### src/rtl/pipelined_cla_adder_if.sv
// Streaming handshake bundle for the pipelined carry-lookahead adder.
// The master drives operands and out_ready. The slave (the adder) drives
// in_ready and the result fields.
interface pipelined_cla_adder_if #(
    parameter int WIDTH = 16
);
    logic             in_valid;
    logic             in_ready;
    logic [WIDTH-1:0] in_a;
    logic [WIDTH-1:0] in_b;
    logic             in_cin;
    logic             in_sub;
    logic             out_valid;
    logic             out_ready;
    logic [WIDTH-1:0] out_sum;
    logic             out_cout;
    logic             out_ovf;

    modport master (
        output in_valid, in_a, in_b, in_cin, in_sub, out_ready,
        input  in_ready, out_valid, out_sum, out_cout, out_ovf
    );

    modport slave (
        input  in_valid, in_a, in_b, in_cin, in_sub, out_ready,
        output in_ready, out_valid, out_sum, out_cout, out_ovf
    );
endinterface

### src/rtl/pipelined_cla_adder.sv
// Pipelined carry-lookahead adder/subtractor.
// One GROUP-bit lookahead group is resolved per stage, and the group carry
// is registered between stages. Flow control is a combinational ready chain,
// so a free downstream never leaves bubbles in the pipe.
module pipelined_cla_adder #(
    parameter int WIDTH = 16,
    parameter int GROUP = 4
) (
    input  logic                 clk,
    input  logic                 rst_n,
    pipelined_cla_adder_if.slave bus
);
    localparam int L = WIDTH / GROUP;

    // Stage registers R0..R(L-1); R(L-1) is the output register
    logic [L-1:0]     r_vld;
    logic [WIDTH-1:0] r_a   [L];
    logic [WIDTH-1:0] r_b   [L];
    logic [WIDTH-1:0] r_sum [L];
    logic [L-1:0]     r_c;
    logic [L-1:0]     r_cmsb;

    // Next-state values each stage loads when it advances
    logic [WIDTH-1:0] w_b_pre;
    logic             w_c0;
    logic [L-1:0]     w_adv;
    logic [L-1:0]     w_nxt_vld;
    logic [WIDTH-1:0] w_nxt_a   [L];
    logic [WIDTH-1:0] w_nxt_b   [L];
    logic [WIDTH-1:0] w_nxt_sum [L];
    logic [L-1:0]     w_nxt_c;
    logic [L-1:0]     w_nxt_cmsb;
    logic [GROUP+1:0] w_res;

    // One lookahead group. Returns {carry out, carry into group MSB, sum bits}.
    function automatic logic [GROUP+1:0] cla_group(
        input logic [GROUP-1:0] a,
        input logic [GROUP-1:0] b,
        input logic             cin
    );
        logic [GROUP:0]   c;
        logic [GROUP-1:0] p;
        logic [GROUP-1:0] g;
        logic [GROUP-1:0] s;
        c[0] = cin;
        for (int i = 0; i < GROUP; i++) begin
            p[i]     = a[i] ^ b[i];
            g[i]     = a[i] & b[i];
            c[i + 1] = g[i] | (p[i] & c[i]);
            s[i]     = p[i] ^ c[i];
        end
        return {c[GROUP], c[GROUP-1], s};
    endfunction

    // Subtract preprocessing, group 0 from the inputs, group k from stage k-1
    always_comb begin
        w_b_pre       = bus.in_sub ? ~bus.in_b : bus.in_b;
        w_c0          = bus.in_sub | bus.in_cin;

        w_res         = cla_group(bus.in_a[GROUP-1:0], w_b_pre[GROUP-1:0], w_c0);
        w_nxt_vld[0]  = bus.in_valid;
        w_nxt_a[0]    = bus.in_a;
        w_nxt_b[0]    = w_b_pre;
        w_nxt_sum[0]  = '0;
        w_nxt_sum[0][GROUP-1:0] = w_res[GROUP-1:0];
        w_nxt_cmsb[0] = w_res[GROUP];
        w_nxt_c[0]    = w_res[GROUP+1];

        for (int k = 1; k < L; k++) begin
            w_res         = cla_group(r_a[k-1][k*GROUP +: GROUP],
                                      r_b[k-1][k*GROUP +: GROUP], r_c[k-1]);
            w_nxt_vld[k]  = r_vld[k-1];
            w_nxt_a[k]    = r_a[k-1];
            w_nxt_b[k]    = r_b[k-1];
            w_nxt_sum[k]  = r_sum[k-1];
            w_nxt_sum[k][k*GROUP +: GROUP] = w_res[GROUP-1:0];
            w_nxt_cmsb[k] = w_res[GROUP];
            w_nxt_c[k]    = w_res[GROUP+1];
        end
    end

    // Ready chain, flattened: stage k may advance unless it and every later
    // stage hold data while the output is blocked
    for (genvar k = 0; k < L; k++) begin : g_adv
        assign w_adv[k] = bus.out_ready | ~(&r_vld[L-1:k]);
    end

    assign bus.in_ready  = w_adv[0];
    assign bus.out_valid = r_vld[L-1];
    assign bus.out_sum   = r_sum[L-1];
    assign bus.out_cout  = r_c[L-1];
    assign bus.out_ovf   = r_c[L-1] ^ r_cmsb[L-1];

    // Each stage loads from its predecessor when it advances and holds otherwise
    always_ff @(posedge clk or negedge rst_n) begin
        if (!rst_n) begin
            r_vld  <= '0;
            r_c    <= '0;
            r_cmsb <= '0;
            for (int k = 0; k < L; k++) begin
                r_a[k]   <= '0;
                r_b[k]   <= '0;
                r_sum[k] <= '0;
            end
        end else begin
            for (int k = 0; k < L; k++) begin
                if (w_adv[k]) begin
                    r_vld[k]  <= w_nxt_vld[k];
                    r_a[k]    <= w_nxt_a[k];
                    r_b[k]    <= w_nxt_b[k];
                    r_sum[k]  <= w_nxt_sum[k];
                    r_c[k]    <= w_nxt_c[k];
                    r_cmsb[k] <= w_nxt_cmsb[k];
                end
            end
        end
    end
endmodule

### src/flat_wrapper.sv
// flat-port wrapper written by rule: the top's interface ports become plain ports
module pipelined_cla_adder_flat 
#(
    parameter int WIDTH = 16,
    parameter int GROUP = 4
)
  (clk, rst_n, bus_in_valid, bus_in_a, bus_in_b, bus_in_cin, bus_in_sub, bus_out_ready, bus_in_ready, bus_out_valid, bus_out_sum, bus_out_cout, bus_out_ovf);
  pipelined_cla_adder_if #(.WIDTH(WIDTH)) bus_i ();
  input  logic clk;
  input  logic rst_n;
  input wire logic [$bits(bus_i.in_valid)-1:0] bus_in_valid;
  input wire logic [$bits(bus_i.in_a)-1:0] bus_in_a;
  input wire logic [$bits(bus_i.in_b)-1:0] bus_in_b;
  input wire logic [$bits(bus_i.in_cin)-1:0] bus_in_cin;
  input wire logic [$bits(bus_i.in_sub)-1:0] bus_in_sub;
  input wire logic [$bits(bus_i.out_ready)-1:0] bus_out_ready;
  output wire logic [$bits(bus_i.in_ready)-1:0] bus_in_ready;
  output wire logic [$bits(bus_i.out_valid)-1:0] bus_out_valid;
  output wire logic [$bits(bus_i.out_sum)-1:0] bus_out_sum;
  output wire logic [$bits(bus_i.out_cout)-1:0] bus_out_cout;
  output wire logic [$bits(bus_i.out_ovf)-1:0] bus_out_ovf;
  assign bus_i.in_valid = bus_in_valid;
  assign bus_i.in_a = bus_in_a;
  assign bus_i.in_b = bus_in_b;
  assign bus_i.in_cin = bus_in_cin;
  assign bus_i.in_sub = bus_in_sub;
  assign bus_i.out_ready = bus_out_ready;
  assign bus_in_ready = bus_i.in_ready;
  assign bus_out_valid = bus_i.out_valid;
  assign bus_out_sum = bus_i.out_sum;
  assign bus_out_cout = bus_i.out_cout;
  assign bus_out_ovf = bus_i.out_ovf;
  pipelined_cla_adder #(.WIDTH(WIDTH), .GROUP(GROUP)) u_core (.clk(clk), .rst_n(rst_n), .bus(bus_i));
endmodule
### config.mk
export PLATFORM = ihp-sg13g2
export DESIGN_NAME = pipelined_cla_adder_flat
export DESIGN_NICKNAME = d
export VERILOG_FILES = /design/src/rtl/pipelined_cla_adder_if.sv /design/src/rtl/pipelined_cla_adder.sv /design/src/flat_wrapper.sv
export SDC_FILE = /design/constraint.sdc
export NUM_CORES = 1
export LEC_CHECK = 0
export ABC_CLOCK_PERIOD_IN_PS = 1200
export BUFFER_PORTS_ARGS = -buffer_cell sg13g2_buf_2
export CORE_MARGIN = 30
export CORE_UTILIZATION = 52
export DETAILED_ROUTE_END_ITERATION = 7
export PLACE_DENSITY = 0.78
export SLEW_MARGIN = 10
export SYNTH_ARGS = -nofsm -noshare
export SYNTH_HDL_FRONTEND = slang
export SYNTH_SLANG_ARGS = --single-unit
### constraint.sdc
create_clock -name clk -period 1.2 [get_ports clk]
set_input_delay 0.24 -clock clk [delete_from_list [all_inputs] [get_ports clk]]
set_output_delay 0.24 -clock clk [all_outputs]
set_load 0.05 [all_outputs]
# Word-level counts from Yosys, hierarchy flattened
# Index checks and enable logic that the tools add are counted.
[op_classes]
muxes = 1
reduce_logical = 3
n_bitwise = 91
[ops]
columns = ["cell", "n"]
rows = [
  ["$xor 1x1->1", 33],
  ["$and 1x1->1", 32],
  ["$or 1x1->1", 21],
  ["$mux 16", 1],
  ["$not 16->16", 1],
  ["$not 1->1", 4],
  ["$reduce_and 4->1", 1],
  ["$reduce_and 3->1", 1],
  ["$reduce_and 2->1", 1],
]
[totals]
output_inout_bits = 20
word_cells = 114
inputBits = 38
register_bits = 145

# Longest topological paths before layout
# Gate-level depths: netlist (run 1).
[depth]
ltp_word = 11
depth_mapped = 10

# Worst setup path before layout (run 1)
# OpenSTA, ideal clock, no wires.
[synth_path]
path_type = "reg-to-output"
startpoint = "register u_core.r_vld[3]"
endpoint = "output bus_in_ready"
setup_slack_ps = -163
t_arrival_ps = 1123
stages_incl_launch_ff = 8
required_ps = 960
n_path_buf = 3
path_cell_list = "dfrbpq_1 nand2b_1 buf_1 nor2_1 and2_1 buf_2 inv_4 buf_1"
[synth_between]
elab_chain_len = 3
[synth_rtl]
columns = ["element", "line", "source"]
rows = [
  ["from (decl)", "pipelined_cla_adder.sv:16", "logic [L-1:0] r_vld;"],
  ["from (signal, indexed assignment)", "pipelined_cla_adder.sv:108", "r_vld[k] <= w_nxt_vld[k];"],
  ["$reduce_and 4->1", "pipelined_cla_adder.sv:85", "assign w_adv[k] = bus.out_ready | ~(&r_vld[L-1:k]);"],
  ["$not 1->1", "pipelined_cla_adder.sv:85", ""],
  ["$or 1x1->1", "pipelined_cla_adder.sv:85", ""],
  ["to (decl)", "flat_wrapper.sv:17", "output wire logic [$bits(bus_i.in_ready)-1:0] bus_in_ready;"],
]
# Every way passes these cells.

# Worst setup path in the final report (run 1)
[layout_path]
startpoint = "register u_core.r_vld[2]"
endpoint = "output bus_in_ready"
# The elaborated chain is that of the path after synthesis.

==> results of run 1 <==
==> layout make-up <==
class / count / area share, %
flip-flops and latches: 97 / 50.8
clock buffers: 17 / 4.19
clock inverters: 15 / 0.872
repair buffers: 120 / 11.5
inverters: 9 / 0.659
multi-input cells: 241 / 31.9
==> per-layer routing <==
layer   global-route usage, %  part of all wire, %  vias to the layer above
Metal5                      0                    0                        -
Metal4                      0                  1.9                        0
Metal3                   8.32                   46                       50
Metal2                   12.0                   52                     1235
Metal1                      -                    -                     1590
==> final timing paths <==
check                                              startpoint                                  to  slack (ps)  depth (start not counted)
hold / removal                                    bus_in_a[6]          u_core.r_a[54]$_DFFE_PN0P_          60                          3
min in group asynchronous                               rst_n          u_core.r_a[57]$_DFFE_PN0P_         160                          1
setup reg to reg                  u_core.r_vld[2]$_DFFE_PN0P_          u_core.r_a[55]$_DFFE_PN0P_          60                          8
max in group asynchronous                               rst_n         u_core.r_vld[0]$_DFFE_PN0P_         670                          3
setup / recovery                  u_core.r_vld[2]$_DFFE_PN0P_                        bus_in_ready          20                          5
hold reg to reg            u_core.bus.out_sum[14]$_DFFE_PN0P_  u_core.bus.out_sum[14]$_DFFE_PN0P_         280                          2
==> cell usage in the layout (no fill, tap or decap), types with 2 or more instances in the layout <==
cell type  instances
xnor2_1           35
nor2_1            30
buf_8             18
nand2b_1           4
nand3_1            4
buf_2             71
a21o_1             6
xor2_1             9
nand2_1           14
a21oi_1           24
nor3_1             8
a221oi_1           5
nor2b_1            3
mux2_1            62
a22oi_1            2
o21ai_1           19
or2_1              3
buf_4              2
dfrbpq_2           3
and2_1             5
inv_1             23
buf_1             45
dfrbpq_1          94
==> sequential cells by signal, indices dropped and copies added, names as in the netlist <==
name / flops
u_core.r_sum: 24
u_core.r_vld: 4
u_core.bus.out_sum: 16
u_core.r_b: 24
u_core.r_c: 4
u_core.r_cmsb: 1
u_core.r_a: 24
==> kinds of logic (layout without fill, tap and decap cells) <==
family | count (synthesis) | in the layout
xor gates and xnor gates | 44 | 44
buffers and inverters | 40 | 161
DFF | 97 | 97
and+or+nand+nor | 78 | 78
muxes | 62 | 62
AOI/OAI and AO/OA | 57 | 57
==> worst max-delay path, stage by stage (launching register included) <==
cell and delay [ps]:
dfrbpq_2 190, nand2_2 60, nor2_2 80, and2_2 160, inv_8 40, buf_16 80
==> report_power, final <==
part,internal [mW],total [mW],switching (mW)
combinational,0.929,2.05,1.12
sequential,5.52,5.89,0.369
clock,1.04,1.82,0.776
==> stage by stage <==
stage	setup slack, ps	util, %
3_5_place_dp	-123	58.4
6_report	20.9	62.5
3_3_place_gp	-42.1	58.4
2_1_floorplan	-37.2	-
4_1_cts	-44.4	62.1
5_1_grt	-42.6	62.5
==> cell usage after synthesis <==
cell,count
dfrbpq_1,97
nand2b_1,5
a21o_1,6
mux2_1,62
xnor2_1,35
or4_1,1
nor2b_2,1
a21oi_1,25
xor2_1,9
dlygate4sd2_1,1
inv_1,8
nand2_1,15
buf_1,27
buf_16,1
nor3_1,8
and2_1,6
inv_4,1
a221oi_1,5
nor2b_1,3
nand3_1,4
o21ai_1,19
or2_1,3
buf_2,2
a22oi_1,2
and3_1,1
nor2_1,31
==> timing repair <==
| action | in CTS | in global routing |
|---|---|---|
| pin swaps | 1 | 4 |
| gates resized for setup | 7 | 6 |
| setup endpoints to repair | 1 | 26 |
| setup buffers | 3 | 6 |
| endpoints found under the hold margin | 0 | 0 |
==> results.txt, run 1 <==
Area after DPL: 0.00875 mm2
CTS Hold Buffers Added: 0
CP Capture Type: primary output
Register bit count reported by yosys: 97
Failing checks: fanout limit
# rows: 32
Core ar.: 0.0150 mm2
Synth top area cells: dfrbpq_1 (59%), mux2_1 (14%), xnor2_1 (6.3%)
Cell area after layout: 0.00936 mm2
Pwr Total: 9.76 mW
GRT Total Usage: 4.98%
DRC viols: 0
Die area: 0.0340 mm2
Hold Fails Final Rpt: 0
Final ANT Viol Nets: 0
Max Slew Vio Count: 0
FILL cells: 750
Post-synthesis xor/xnor area fraction: 7.93%
Routed wire length on Metal3: 5700 um
Netlist cell types: 26
Ys Warns: 1
Multiplexer share of the synthesized area: 14.0%
DR WL/cell: 24.9 um
CP Class: reg -> out
Skew-Pair Late Insertion Delay: 340 ps
# clock sinks: 97
Die extent in x: 184 um
Unrepaired setup endpoints after global routing: yes
Tapcells: 0
Layout cell share with drive strength beyond 1: 20.4%
Area delta synth->final: 16.3%
Crit path max fanout: 2
CP startpoint kind: flop
Metal2 wire length: 6470 um
Synth area leader: dfrbpq_1
Worst vdd rail ir drop: 24.1 mV
Grt ovf: 0
Pwr/cell area: 1040 mW/mm2
IO Count: 58
NumNets Final: 524
Required time worst endpoint: 960 ps
Cell count after synthesis: 378
Placer Congestion: 0.512
Clock skew: 3.13 ps
Largest net degree at the start of global routing: 17
Multi-input gate area: 0.00299 mm2
Final Setup Violations: 0
Largest family of logic cells by synthesized area: multiplexers
DP Wirelength: 9810 um
Max-fanout violation count: 1
CTS root buffer: buf_4
Cts bufs inserted: 17
ANT cells: 0
HP Class: in -> reg
WL final: 12400 um
Compound-Gate Fraction of Synth Area: 7.08%
Post-synth net total: 416
Clock Pin Slew Worst Setup and Hold Paths: 40 ps
Starting Density: 53.7%
Vias in the first global route: 2998
Pleak: 411 nW
Tcrit/Tclk final: 98.3%
Final Critical Period: 1180 ps
Fin cells: 499
Worst hold slack: 61.8 ps
Initial antenna violation count: 0
Synth top area share: 59.0%
Netlist Area Pre-Place: 0.00805 mm2
Post-synthesis sequential area ratio: 59.0%
Simple-gate share of the synthesized area: 7.91%
Bufs on Longest Clock Path: 2
Slew @ Worst Pin: 215 ps
First-pass GRT wire length: 19200 um
Storage cell area: 0.00476 mm2
Port bufs: 57
TritonCTS clock tree: done
Via count: 2875
Placed insts: 458
Status: complete, but fails checks
Die Ht: 184 um
Maxcap violations: 0
Drt pass-1 iters: 4
Setup TNS: 0 ps
Syn avg cell area: 21.3 um2
# H-tree levels: 4
Initial DRC count: 81
Vias/cell: 5.76
Metal4 wire len: 231 um
Worst EP arrival: 940 ps
Slew margin rel.: 91.4%
Max Clk Rate: 848 MHz
No activity file was read; power rests on OpenSTA's default activity.
==> run 2, diff against run 1 <==
ABC_AREA = 1   (was default)
CTS_CLUSTER_SIZE = 6   (was default)
MAX_ROUTING_LAYER = Metal4   (was default)
==> results.txt, run 2 <==
Status: complete, but fails checks
Failing checks: fanout limit, setup timing
Synth top area cells: dfrbpq_1 (60%), nand2_1 (6.7%), xnor2_1 (5.0%)
HP Class: in -> reg
CP Capture Type: primary output
Fin cells: 566
First-pass GRT wire length: 19400 um
Crit path buffers/inverters: 5
TritonCTS clock tree: done
Crit-path cells: nor2b_2, inv_2, nor2_2, inv_4, nor2_2, inv_8, nor2_2, inv_4, buf_8
Maxcap violations: 0
Starting Density: 53.1%
DP Wirelength: 9400 um
Worst vdd rail ir drop: 16.7 mV
Slew margin rel.: 91.4%
Max-fanout violation count: 1
NumNets Final: 591
Drt pass-1 iters: 4
Ys Warns: 1
Cts bufs inserted: 17
CTS root buffer: buf_4
Via count: 2984
GRT Total Usage: 6.98%
# clock sinks: 97
Grt ovf: 0
Worst EP arrival: 1160 ps
Skew-Pair Late Insertion Delay: 330 ps
WL final: 12600 um
Final WS setup: -198 ps
DR WL/cell: 22.2 um
Placer Congestion: 0.640
Bufs on Longest Clock Path: 2
Core ar.: 0.0149 mm2
Pwr/cell area: 1000 mW/mm2
Netlist Area Pre-Place: 0.00789 mm2
Syn avg cell area: 18.3 um2
Initial DRC count: 133
Required time worst endpoint: 960 ps
Commonest cells in the netlist: dfrbpq_1 (97), nand2_1 (73), a21oi_1 (37), nor2_1 (37), o21ai_1 (37)
Cell count after synthesis: 432
CP max-delay cell: dfrbpq_2
Cell area after layout: 0.00975 mm2
ANT cells: 0
Max Clk Rate: 715 MHz
Synth area leader: dfrbpq_1
Tcrit/Tclk final: 116%
FILL cells: 687
Slew @ Worst Pin: 214 ps
Top-count cell post-synth: dfrbpq_1
Post-synthesis sequential area ratio: 60.2%
Largest stage delay on the critical path: 180 ps
Tapcells: 0
Max Slew Vio Count: 0
Area after DPL: 0.00876 mm2
Synth top area share: 60.2%
Clock skew: 5.18 ps
CP top delay family: simple AND/OR/NAND/NOR gates
Crit path max fanout: 2
Initial antenna violation count: 0
Dpl ws: -167 ps
Top flop regs: u_core.r_a (24), u_core.r_b (24), u_core.r_sum (24)
Area delta synth->final: 23.6%
Netlist cell types: 22
Clock Pin Slew Worst Setup and Hold Paths: 40 ps
Leading cell type in the layout, fill and taps excluded: dfrbpq_1
Port bufs: 57
Final ANT Viol Nets: 0
CP dominant cell by count: nor2_2
Post-Route Utilization: 65.6%
Vias in the first global route: 3098
Placed insts: 518
Die area: 0.0336 mm2
Pleak: 400 nW
Synth Flop Type: dfrbpq_1
# rows: 32
CP startpoint kind: flop
CP Class: reg -> out
Post-synth net total: 470
Vias/cell: 5.27
Unrepaired setup endpoints after global routing: yes
Pwr Total: 9.76 mW
Largest net degree at the start of global routing: 17
Hold Fails Final Rpt: 0
Layout cell share with drive strength beyond 1: 25.6%
Final Critical Period: 1400 ps
Leading cell types in the layout, fill and taps excluded: dfrbpq_1 (95), buf_2 (66), nand2_1 (62)
Register bit count reported by yosys: 97
# H-tree levels: 4
DRC viols: 0
Die extent in x: 183 um
CTS Hold Buffers Added: 0
Final Setup Violations: 22
Die Ht: 183 um
IO Count: 58
run 2: area by class of cell:
type                       instances  area (um2)  share of cell area, %
timing repair buffer             135        1500                   15.4
inverter                          36         221                   2.27
clock inverter                    15        81.6                  0.837
sequential                        97        4760                   48.8
multi-input combinational        266        2800                   28.7
clock buffer                      17         392                   4.02
run 2: cells by family after synthesis:
kind of cell	after synthesis	share of synthesized area (%)
simple gates	124	11.9
flops	97	60.2
compound gates	77	8.94
buf+inv	69	6.05
xor+xnor	44	8.09
mux	21	4.83
run 2: report_power, final:
group / switching, mW / internal, mW
clock network: 0.783 / 1.04
registers: 0.319 / 5.48
logic: 1.23 / 0.908
total: 2.33 / 7.43
run 2: path summary, 6_finish.rpt:
| path | from | end | slack, ps | cells after the start |
|---|---|---|---|---|
| worst max register to register | u_core.r_vld[3]$_DFFE_PN0P_ | u_core.r_sum[49]$_DFFE_PN0P_ | -110 | 15 |
| worst max-delay path | u_core.r_vld[3]$_DFFE_PN0P_ | bus_in_ready | -200 | 9 |
| min in group asynchronous | rst_n | u_core.r_b[42]$_DFFE_PN0P_ | 120 | 1 |
| max in group asynchronous | rst_n | u_core.bus.out_sum[5]$_DFFE_PN0P_ | 680 | 3 |
| worst min register to register | u_core.bus.out_sum[1]$_DFFE_PN0P_ | u_core.bus.out_sum[1]$_DFFE_PN0P_ | 290 | 2 |
| worst min-delay path | bus_in_a[5] | u_core.r_a[53]$_DFFE_PN0P_ | 80 | 3 |
run 2: what timing repair did:
item | in CTS | in global routing
setup endpoints to repair | 35 | 44
resized for setup | 51 | 10
setup buffers | 6 | 10
pin swaps | 3 | 4
run 2: through the flow:
step | hold WS [ps] | TNS (ps)
6_report | 79.7 | -782
5_1_grt | 45.8 | -3390
4_1_cts | 53.7 | -789
3_5_place_dp | 280 | -4170
3_3_place_gp | 279 | -2930
2_1_floorplan | 266 | -2780
run 2: routing by layer:
layer | wire length (um) | up-vias | global-route usage, %
Metal2 | 7180 | 1254 | 12.8
Metal4 | 87 | 0 | 0
Metal3 | 5300 | 15 | 7.91
Metal1 | - | 1715 | -
Metal5 | 0 | - | -
run 2: tightest hold or removal path: stages:
cell     delay [ps]
buf_2            60
nor2_2           30
a21oi_2          30
==> run 3, diff against run 2 <==
MAX_ROUTING_LAYER = default   (was Metal4)
SKIP_LAST_GASP = 1   (was default)
==> results.txt, run 3 (synthesis gave the netlist of run 2 again) <==
Status: complete, but fails checks
Failing checks: fanout limit, setup timing
Final ANT Viol Nets: 0
Top flop regs: u_core.r_a (24), u_core.r_b (24), u_core.r_sum (24)
Metal2 wire length: 7500 um
Final Critical Period: 1410 ps
Leading cell types in the layout, fill and taps excluded: dfrbpq_1 (95), buf_2 (64), nand2_1 (62)
Tcrit/Tclk final: 118%
DR WL/cell: 23.0 um
Largest net degree at the start of global routing: 17
Vias/cell: 5.41
Crit path capture: bus_in_ready
Initial DRC count: 181
Final WS setup: -211 ps
Max Clk Rate: 709 MHz
DP Wirelength: 9400 um
NumNets Final: 591
Slew @ Worst Pin: 214 ps
Setup TNS: -2960 ps
Die Ht: 183 um
Skew-Pair Late Insertion Delay: 340 ps
Starting Density: 53.1%
Die extent in x: 183 um
# rows: 32
Final Setup Violations: 30
Dpl ws: -167 ps
Slew margin rel.: 91.4%
Clock skew: 4.70 ps
Tapcells: 0
Metal4 GRT Util: 0%
R2R cell count: 14
Routing usage on Metal2: 12.7%
Worst Setup SP: u_core.r_vld[3]$_DFFE_PN0P_
HP Class: in -> reg
TritonCTS clock tree: done
Clock Pin Slew Worst Setup and Hold Paths: 40 ps
DRC viols: 0
Required time worst endpoint: 960 ps
IO Count: 58
Hold Fails Final Rpt: 0
WL final: 13000 um
# H-tree levels: 4
Layout cell share with drive strength beyond 1: 25.6%
Core ar.: 0.0149 mm2
Via count: 3060
Max Slew Vio Count: 0
# clock sinks: 97
Routed wire length on Metal3: 5400 um
R2r startpoint: u_core.r_vld[3]$_DFFE_PN0P_
Unrepaired setup endpoints after global routing: yes
GRT Total Usage: 5.02%
First-pass GRT wire length: 19300 um
Pleak: 395 nW
CP Capture Type: primary output
Most crowded layer after global routing: Metal2
Max-fanout violation count: 1
Die area: 0.0336 mm2
Worst EP arrival: 1170 ps
Port bufs: 57
Grt ovf: 0
CTS root buffer: buf_4
Drt pass-1 iters: 4
Cts bufs inserted: 17
Worst vdd rail ir drop: 16.9 mV
Initial antenna violation count: 0
CTS Hold Buffers Added: 0
Metal3 Track Usage GR: 7.91%
Bufs on Longest Clock Path: 2
Vias in the first global route: 3074
CP Class: reg -> out
Leading cell type in the layout, fill and taps excluded: dfrbpq_1
Maxcap violations: 0
Placer Congestion: 0.517
FF-to-FF setup slack: -140 ps
Crit path max fanout: 2
Pwr/cell area: 993 mW/mm2
Metal4 wire len: 94 um
Pwr Total: 9.84 mW
ANT cells: 0
Area delta synth->final: 25.6%
CP startpoint kind: flop
Worst hold slack: 75.0 ps
R2r endpoint: u_core.r_b[57]$_DFFE_PN0P_
==> run 3: where the power goes <==
part	switching [mW]	internal (mW)	total [mW]
sequential	0.320	5.48	5.80
clock	0.800	1.04	1.84
combinational	1.25	0.947	2.20
==> run 3: metrics by stage <==
stage	std cells	util [%]	instance area, um2
CTS	556	64.6	9610
global placement	518	58.9	8760
detailed placement	518	58.9	8760
finish	566	66.7	9910
global route	566	66.7	9910
floorplan	432	-	8050
==> run 3: area by class of cell <==
type | count | area (um2)
Timing Repair Buffer | 135 | 1660
Clock inverter | 15 | 81.6
Sequential cell | 97 | 4760
Fill cell | 674 | 4950
Inverter | 36 | 221
Multi-Input combinational cell | 266 | 2800
Clock buffer | 17 | 392
==> run 3: worst min-delay path by stage <==
| stage | startpoint | endpoint | slack (ps) | cells after the start |
|---|---|---|---|---|
| floorplan | u_core.bus.out_sum[0]$_DFFE_PN0P_ | u_core.bus.out_sum[0]$_DFFE_PN0P_ | 270 | 2 |
| global placement | u_core.bus.out_sum[1]$_DFFE_PN0P_ | u_core.bus.out_sum[1]$_DFFE_PN0P_ | 280 | 2 |
| detailed placement | u_core.bus.out_sum[1]$_DFFE_PN0P_ | u_core.bus.out_sum[1]$_DFFE_PN0P_ | 280 | 2 |
| CTS | bus_in_valid | u_core.r_vld[0]$_DFFE_PN0P_ | 50 | 2 |
| global route | bus_in_a[5] | u_core.r_a[53]$_DFFE_PN0P_ | 50 | 3 |
| finish | bus_in_a[5] | u_core.r_a[53]$_DFFE_PN0P_ | 70 | 3 |
==> run 3: worst max-delay path, cell delays in order (launching register included) <==
cell and delay [ps]:
dfrbpq_2 180, nor2b_2 110, inv_2 40, nor2_2 90, inv_4 40, nor2_2 120, inv_8 40, nor2_2 90
inv_4 50, buf_8 90
==> run 3: metal layers <==
metal,vias up,share of wire [%]
Metal1,1718,-
Metal2,1317,58
Metal3,25,42
Metal4,0,0.72
Metal5,-,0
==> run 3: timing repair <==
item | 4_1_cts | 5_1_grt
endpoints found under the setup margin | 35 | 58
resized for setup | 48 | 21
pin swaps | 3 | 5
setup buffers | 6 | 11
